==> config.mk <==
export PLATFORM = asap7
export DESIGN_NAME = salsa20_stream_ctrl
export DESIGN_NICKNAME = d
export VERILOG_FILES = /design/src/rtl/salsa20_stream_ctrl.sv
export SDC_FILE = /design/constraint.sdc
export NUM_CORES = 2
export LEC_CHECK = 0
export BUFFER_PORTS_ARGS = -buffer_cell BUFx2_ASAP7_75t_R
export CORE_AREA = 1 1 47.6 47.8
export CORNER = TC
export CTS_BUF_LIST = BUFx16f_ASAP7_75t_R
export DETAILED_ROUTE_END_ITERATION = 10
export DIE_AREA = 0 0 48.6 48.8
export PLACE_DENSITY = 0.63
export SLEW_MARGIN = 20
export SYNTH_ARGS = -nofsm -noshare
export SYNTH_HDL_FRONTEND = slang
export SYNTH_SLANG_ARGS = --single-unit
==> constraint.sdc <==
# times in ps, capacitances in fF
create_clock -name clk -period 615 [get_ports clk]
set_clock_uncertainty 10 [all_clocks]
set_input_delay 123 -clock clk [delete_from_list [all_inputs] [get_ports clk]]
set_output_delay 123 -clock clk [all_outputs]
set_load 3 [all_outputs]
==> src/rtl/salsa20_stream_ctrl.sv <==
// Salsa20 stream-cipher controller.
// Builds the 64-byte Salsa20 input block from a latched key, nonce and block
// counter, starts an external hash core, captures its 64-byte output as
// keystream, and XORs it into a byte-wide valid/ready stream.
//
// Ports:
//   clk, rst      clock, asynchronous active-low reset
//   cfg_load      one-cycle pulse latching cfg_key / cfg_nonce / cfg_ctr
//   cfg_key       32 key bytes (element i = key byte i)
//   cfg_nonce     8 nonce bytes (element i = nonce byte i)
//   cfg_ctr       initial 64-bit block counter
//   in_valid/in_ready/in_data     plaintext byte input
//   out_valid/out_ready/out_data  ciphertext byte output
//   hash_start    one-cycle start pulse to the hash core
//   hash_rounds   double-round count for the hash core
//   hash_x        hash input block (element i = byte i)
//   hash_valid    hash core done (level)
//   hash_z        hash output block (element i = byte i)
//   busy          high whenever the controller is not idle
module salsa20_stream_ctrl #(
  parameter int unsigned DOUBLE_ROUNDS = 10
) (
  input  logic                 clk,
  input  logic                 rst,
  input  logic                 cfg_load,
  input  logic [31:0][7:0]     cfg_key,
  input  logic [7:0][7:0]      cfg_nonce,
  input  logic [63:0]          cfg_ctr,
  input  logic                 in_valid,
  output logic                 in_ready,
  input  logic [7:0]           in_data,
  output logic                 out_valid,
  input  logic                 out_ready,
  output logic [7:0]           out_data,
  output logic                 hash_start,
  output logic [3:0]           hash_rounds,
  output logic [63:0][7:0]     hash_x,
  input  logic                 hash_valid,
  input  logic [63:0][7:0]     hash_z,
  output logic                 busy
);

  localparam int unsigned BYTE_W      = 8;
  localparam int unsigned BLK_BYTES   = 64;
  localparam int unsigned PTR_W       = 6;
  localparam int unsigned CTR_W       = 64;
  localparam int unsigned KEY_BYTES   = 32;
  localparam int unsigned HALF_KEY    = KEY_BYTES / 2;
  localparam int unsigned NONCE_BYTES = 8;
  localparam int unsigned RND_W       = 4;

  // "expand 32-byte k" as four little-endian words.
  localparam logic [31:0] SIGMA_0 = 32'h6170_7865;
  localparam logic [31:0] SIGMA_1 = 32'h3320_646e;
  localparam logic [31:0] SIGMA_2 = 32'h7962_2d32;
  localparam logic [31:0] SIGMA_3 = 32'h6b20_6574;

  localparam logic [PTR_W-1:0] PTR_LAST = PTR_W'(BLK_BYTES - 1);

  typedef enum logic [1:0] {
    IDLE,
    GEN,
    WAIT,
    STREAM
  } state_t;

  state_t state_q, state_nxt;

  logic                                load_c;
  logic                                capture_c;
  logic                                take_c;

  logic [KEY_BYTES-1:0][BYTE_W-1:0]    key_q;
  logic [NONCE_BYTES-1:0][BYTE_W-1:0]  nonce_q;
  logic [CTR_W-1:0]                    ctr_q;
  logic [BLK_BYTES-1:0][BYTE_W-1:0]    ks_q;
  logic [PTR_W-1:0]                    ptr_q;

  assign hash_rounds = RND_W'(DOUBLE_ROUNDS);

  // Hash input block, assembled purely from latched registers so it holds
  // steady from the start pulse until the result is captured.
  always_comb begin
    hash_x = '0;
    for (int unsigned i = 0; i < 4; i++) begin
      hash_x[PTR_W'(i)]      = SIGMA_0[5'(BYTE_W * i) +: BYTE_W];
      hash_x[PTR_W'(20 + i)] = SIGMA_1[5'(BYTE_W * i) +: BYTE_W];
      hash_x[PTR_W'(40 + i)] = SIGMA_2[5'(BYTE_W * i) +: BYTE_W];
      hash_x[PTR_W'(60 + i)] = SIGMA_3[5'(BYTE_W * i) +: BYTE_W];
    end
    for (int unsigned i = 0; i < HALF_KEY; i++) begin
      hash_x[PTR_W'(4 + i)]  = key_q[5'(i)];
      hash_x[PTR_W'(44 + i)] = key_q[5'(HALF_KEY + i)];
    end
    for (int unsigned i = 0; i < NONCE_BYTES; i++) begin
      hash_x[PTR_W'(24 + i)] = nonce_q[3'(i)];
      hash_x[PTR_W'(32 + i)] = ctr_q[6'(BYTE_W * i) +: BYTE_W];
    end
  end

  // State register.
  always_ff @(posedge clk or negedge rst) begin
    if (!rst) begin
      state_q <= IDLE;
    end else begin
      state_q <= state_nxt;
    end
  end

  // Next state and per-cycle control. in_ready must follow out_ready within
  // the cycle to allow full-rate streaming, so it is combinational.
  always_comb begin
    state_nxt = state_q;
    load_c    = 1'b0;
    capture_c = 1'b0;
    take_c    = 1'b0;
    in_ready  = 1'b0;
    case (state_q)
      IDLE: begin
        if (cfg_load) begin
          load_c    = 1'b1;
          state_nxt = GEN;
        end
      end
      GEN: begin
        if (cfg_load) begin
          load_c    = 1'b1;
          state_nxt = GEN;
        end else begin
          state_nxt = WAIT;
        end
      end
      WAIT: begin
        if (cfg_load) begin
          load_c    = 1'b1;
          state_nxt = GEN;
        end else if (hash_valid) begin
          capture_c = 1'b1;
          state_nxt = STREAM;
        end
      end
      STREAM: begin
        in_ready = !out_valid || out_ready;
        // A reload takes priority; a byte offered in the same cycle is dropped.
        if (cfg_load) begin
          load_c    = 1'b1;
          state_nxt = GEN;
        end else if (in_valid && in_ready) begin
          take_c = 1'b1;
          if (ptr_q == PTR_LAST) begin
            state_nxt = GEN;
          end
        end
      end
      default: begin
        state_nxt = IDLE;
      end
    endcase
  end

  // Configuration, keystream buffer, byte pointer and output register.
  always_ff @(posedge clk or negedge rst) begin
    if (!rst) begin
      key_q      <= '0;
      nonce_q    <= '0;
      ctr_q      <= '0;
      ks_q       <= '0;
      ptr_q      <= '0;
      out_valid  <= 1'b0;
      out_data   <= '0;
      hash_start <= 1'b0;
      busy       <= 1'b0;
    end else begin
      hash_start <= (state_nxt == GEN);
      busy       <= (state_nxt != IDLE);
      if (load_c) begin
        key_q     <= cfg_key;
        nonce_q   <= cfg_nonce;
        ctr_q     <= cfg_ctr;
        ptr_q     <= '0;
        out_valid <= 1'b0;
      end else begin
        // Counter advances on capture so hash_x already shows the next block.
        if (capture_c) begin
          ks_q  <= hash_z;
          ptr_q <= '0;
          ctr_q <= ctr_q + CTR_W'(1);
        end
        // A pending byte stays valid across GEN/WAIT until it is taken.
        if (take_c) begin
          out_data  <= in_data ^ ks_q[ptr_q];
          out_valid <= 1'b1;
          ptr_q     <= ptr_q + PTR_W'(1);
        end else if (out_ready) begin
          out_valid <= 1'b0;
        end
      end
    end
  end

endmodule

-- After elaboration in Yosys (flattened, before gate mapping)
Index checks and enable logic that the tools add are counted.
- shift operators: 0
- $add $sub $neg: 2
- equal/unequal tests: 5
- reductions and logical operators: 11
- magnitude comparators: 1
- multiply operators: 0
- div/mod/pow operators: 0
- bitwise gates (word level): 2
- mux-type cells: 27
- operator list (cell ; number):
    two-way mux 64 bit ; 2
    adder 64 x 1 -> 64 bit, second input constant ; 1
    binary-select mux 8 bit (select 6 bit) ; 1
    two-way mux 6 bit ; 3
    two-way mux 2 bit ; 7
    two-way mux 1 bit ; 12
    two-way mux 8 bit ; 1
    one-hot mux 2 bit (4 select lines) ; 1
    bitwise XOR 8 bit ; 1
    less-than comparator 6 x 7 -> 1 bit, second input constant ; 1
    adder 6 x 1 -> 6 bit, second input constant ; 1
    == test 6 bit, second input constant ; 1
    nonzero test 3 bit ; 2
    == test 2 x 1 -> 1 bit, second input constant ; 2
    == test 2 bit, second input constant ; 2
    AND reduction 2 bit ; 2
    nonzero test 2 bit ; 2
    OR reduction 4 bit ; 1
    zero test 2 bit ; 1
    logical AND 1 bit ; 1
    zero test 1 bit ; 1
    logical OR 1 bit ; 1
    inverter 1 bit ; 1
- output and inout bits: 528
- flip-flop bits (word level): 915
- bits of input ports: 910
- memory bits (read-only): 0
- logic and storage cells: 159
- memories: 0
- memory bits (writable): 0
- latch bits: 0

-- Logic depth before layout (Yosys ltp)
- depth after elaboration: 8
- mapped depth: 11
- depth with buffers taken out: 7

-- Worst setup path before layout
Ideal clock, no wire load.
- path kind: register to register
- start: reg ctr_q[11]
- end: reg ctr_q[58]
- path slack: 220.3 ps
- path buffers: 1
- cell stages (with the launch flop): 9
- data required time: 586.2 ps
- arrival: 365.9 ps
- period minus slack after synthesis: 394.7 ps
- setup time: 18.8 ps
- cells stage by stage: DFFASRHQNx1 > OR4x1 > OR5x1 > OR4x1 > OR3x1 > BUFx3 > OR4x1 > XNOR2x1 > AO21x2
- word-level cells in the longest chain between the ends: 3
- ends and longest elaborated chain (element ; line ; RTL):
    start, declared ; 75 ; logic [CTR_W-1:0] ctr_q;
    start signal, assigned ; 179 ; ctr_q <= cfg_ctr;
    start signal, assigned ; 187 ; ctr_q <= ctr_q + CTR_W'(1);
    adder 64 x 1 -> 64 bit ; 187 ;
    two-way mux 64 bit ; 184 ; if (capture_c) begin
    two-way mux 64 bit ; 176 ; if (load_c) begin
No other way between the ends. The select of a mux whose other input is x is not followed.
A chain may end at the register's enable or synchronous reset.

-- Final worst setup path
- start: reg ptr_q[0]
- end: reg out_data[3]
- word-level cells in the longest chain between the ends: 3
- ends and longest elaborated chain (element ; line ; RTL):
    start, declared ; 77 ; logic [PTR_W-1:0] ptr_q;
    start signal, assigned ; 193 ; ptr_q <= ptr_q + PTR_W'(1);
    binary-select mux 8 bit (select 6 bit) ; 191 ; out_data <= in_data ^ ks_q[ptr_q];
    two-way mux 8 bit (not written as such) ; 191 ;
    bitwise XOR 8 bit ; 191 ;
    end signal, assigned ; 191 ;
    end, declared ; 34 ; output logic [7:0] out_data,
No other way between the ends. The select of a mux whose other input is x is not followed.

==> results.toml <==
[final_layout]
final_area_sq_um = 809
nets = 7515
layout-drive-gt1-share_pct = 32.8
final_common_cell = "BUFx2"
n_antenna_cell = 0
area_growth_pct = 23.7
final_util_pct = 37.2
layout_common_cells = "BUFx2 (1303), AO21x1 (1043), TIEHIx1 (973)"
n_fill_cell = 10500

[critical_path]
path_buf_inv = 2
start_kind = "flop"
crit_type = "flop to flop"
rrSetupSlack_ps = 123
cp_slowest_stage_delay_ps = 96
rr_startpoint = "ptr_q[0]$_DFFE_PN0P_"
endpoint_kind = "flop"
slowest_stage = "DFFASRHQNx1"
worstRegToRegCells = 8
path_cells = "BUFx6f, BUFx24, OA211x2, OA33x2, AO21x1, OA21x2, OA211x2, AOI221x1"
cpMostUsedCell = "OA211x2"
cp_max_fo = 67
cp.required_ps = 678
r2r-end = "out_data[3]$_DFFE_PN0P_"
cp.arrival_ps = 555
critPathTopFamily = "compound AO/OA/AOI/OAI gates"

[hold_path]
min_path_type = "primary input to async pin"

[clocking]
clk_path_buf_depth = 3
clk_pin_slew_ps = 17
hold_buffers = 0
cts_max_level = 2
cts_tree = "built"
cts_resized = 0
clockRootBuffer = "BUFx16f"
post_cts.repair.setup_buffers = 0
clock-sinks = 915
numCtsBuffers = 53
clk_latency_ps = 98

[global_route]
grt_max_degree = 163
grt_usage_pct = 12.0
grt_pass1_vias = 46100
gr-total-overflow = 0
grt_first_pass_wirelength_um = 33400

[synth]
yosys_warnings = 1
syn-instance-count = 4568
synth_top_area_cell = "DFFASRHQNx1"
syn_area_per_cell_sq_um = 0.143
ys_seq_area_share_pct = 53.0
synthTopCellsByArea = "DFFASRHQNx1 (53%), AO21x1 (14%), NOR2x1 (6.2%)"
synth.distinct_cells = 33
synth-seq-cells = 915
synth_top_area_share_pct = 53.0
netlist_area_sq_um = 654

[route]
viasPerCell = 7.40
drt_iter0_markers = 1458
top_layer = "M6"
ant_nets = 0
wl_um = 24700
vias = 52400
dr.pass1.iters = 4
wl_per_cell_um = 3.49
wl_m3_um = 12200
wl_m2_um = 7300
drc = 0
dr_wl_m4_um = 3530

[floorplan]
fp.dieArea_sq_um = 2370
num_rows = 173
core_sq_um = 2170
start_util_pct = 30.1
pin_count = 1438
fp.dieH_um = 48.8
fp.dieW_um = 48.6

[place]
io_buffers = 1305
dp_hpwl_um = 19700
pre_cts_ws_ps = 153
gp_congestion = 0.706
post_dp_cell_area_sq_um = 785

[sta]
fmax_mhz = 2030
timing.final.ws_setup_ps = 123
final_hold_viol_count = 0
fin_crit_ps = 492
slew_violations = 0
fin_setup_tns_ps = 0
setup_viol = 0
period_share_pct = 79.9
grt_setup_unrepaired = "false"
worst_pin_slew_ps = 312
slew_headroom_pct = 2.50

[pwr]
powerDensity_nw_per_um2 = 6180
leakage_nw = 521
ir_drop_v = 0.00302
fin_total_pwr_mw = 5.00

[job]
cap_violations = 0

[outcome]
status = "completed"
==> registers in the layout (all words and copies together), names as in the netlist <==
register    flops
ks_q          512
hash_x        320
ctr_q          64
out_data        8
ptr_q           6
state_q         2
busy            1
hash_start      1
out_valid       1
==> kinds of logic after synthesis <==
| logic type | Yosys count | share of synthesized area, % |
|---|---|---|
| AO/OA/AOI/OAI | 1365 | 20.2 |
| AND/OR/NAND/NOR | 1337 | 18.0 |
| buffers and inverters | 926 | 8.18 |
| flip-flops | 915 | 53.0 |
| XOR/XNOR | 23 | 0.569 |
| other | 2 | 0.0134 |
==> worst reg2reg max path: cells and delay by family, from the launching register on <==
family | cells | stage delay, ps
AOI/OAI and AO/OA | 6 | 246
buffers and inverters | 2 | 122
DFF | 1 | 96
==> stage by stage <==
stage	std cells	hold slack, ps
after detailed placement	6978	56.7
after global placement	6974	56.4
after floorplan	5613	52.5
after global routing	7082	15.1
after CTS	7077	7.67
final	7082	23.0
==> per-layer routing <==
| metal | vias up | GRT usage [%] |
|---|---|---|
| M1 | 17900 | - |
| M7 | - | 0 |
| M3 | 4537 | 25.1 |
| M4 | 976 | 5.76 |
| M6 | 0 | 0 |
| M5 | 6 | 4.73 |
| M2 | 29000 | 23.1 |
==> worst max-delay path by stage <==
stage / startpoint / to / slack [ps] / cells past startpoint
2_1_floorplan: ctr_q[11]$_DFFE_PN0P_ / ctr_q[58]$_DFFE_PN0P_ / 220 / 8
3_3_place_gp: ptr_q[0]$_DFFE_PN0P_ / out_data[1]$_DFFE_PN0P_ / 156 / 7
3_5_place_dp: ptr_q[0]$_DFFE_PN0P_ / out_data[6]$_DFFE_PN0P_ / 153 / 7
4_1_cts: ptr_q[0]$_DFFE_PN0P_ / out_data[5]$_DFFE_PN0P_ / 159 / 7
5_1_grt: ptr_q[0]$_DFFE_PN0P_ / out_data[1]$_DFFE_PN0P_ / 121 / 8
6_report: ptr_q[0]$_DFFE_PN0P_ / out_data[3]$_DFFE_PN0P_ / 123 / 8
==> final cells by class <==
cell class                 instances  area, sq um  share of cell area, %
clock buffer                      55         17.6                   2.18
clock inverter                    44         4.67                  0.577
inverter                         482         21.2                   2.62
multi-input combinational       2725          254                   31.3
sequential                       915          347                   42.9
tap                              433         12.6                   1.56
tie                             1047         45.8                   5.66
timing repair buffer            1381          107                   13.2
==> power by group <==
group	internal [mW]	switching (mW)	total (mW)	leakage, nW
Sequential	1.96	0.249	2.21	159
Clock	0.644	0.688	1.33	32.0
Combinational	0.748	0.710	1.46	330
Total	3.36	1.65	5.00	521
==> Yosys cell counts (all sizes together) <==
cell type  count
OAI22          7
OAI21         26
NAND2         95
INV          482
AOI22          7
OR4           42
OR5           14
DFFASRHQN    915
OA211        115
AO33          14
OA21          16
OA33          14
BUF          444
AO21        1044
AO22          22
OR3           68
AOI211         8
OR2           55
AO222          1
TIEHI          1
AND4           3
AOI221         7
NOR2         466
AO221         20
AOI21         59
XNOR2         23
AO32           5
AND3         133
TIELO          1
AND2         461
Note: power is estimated with default switching activity, not from simulation.
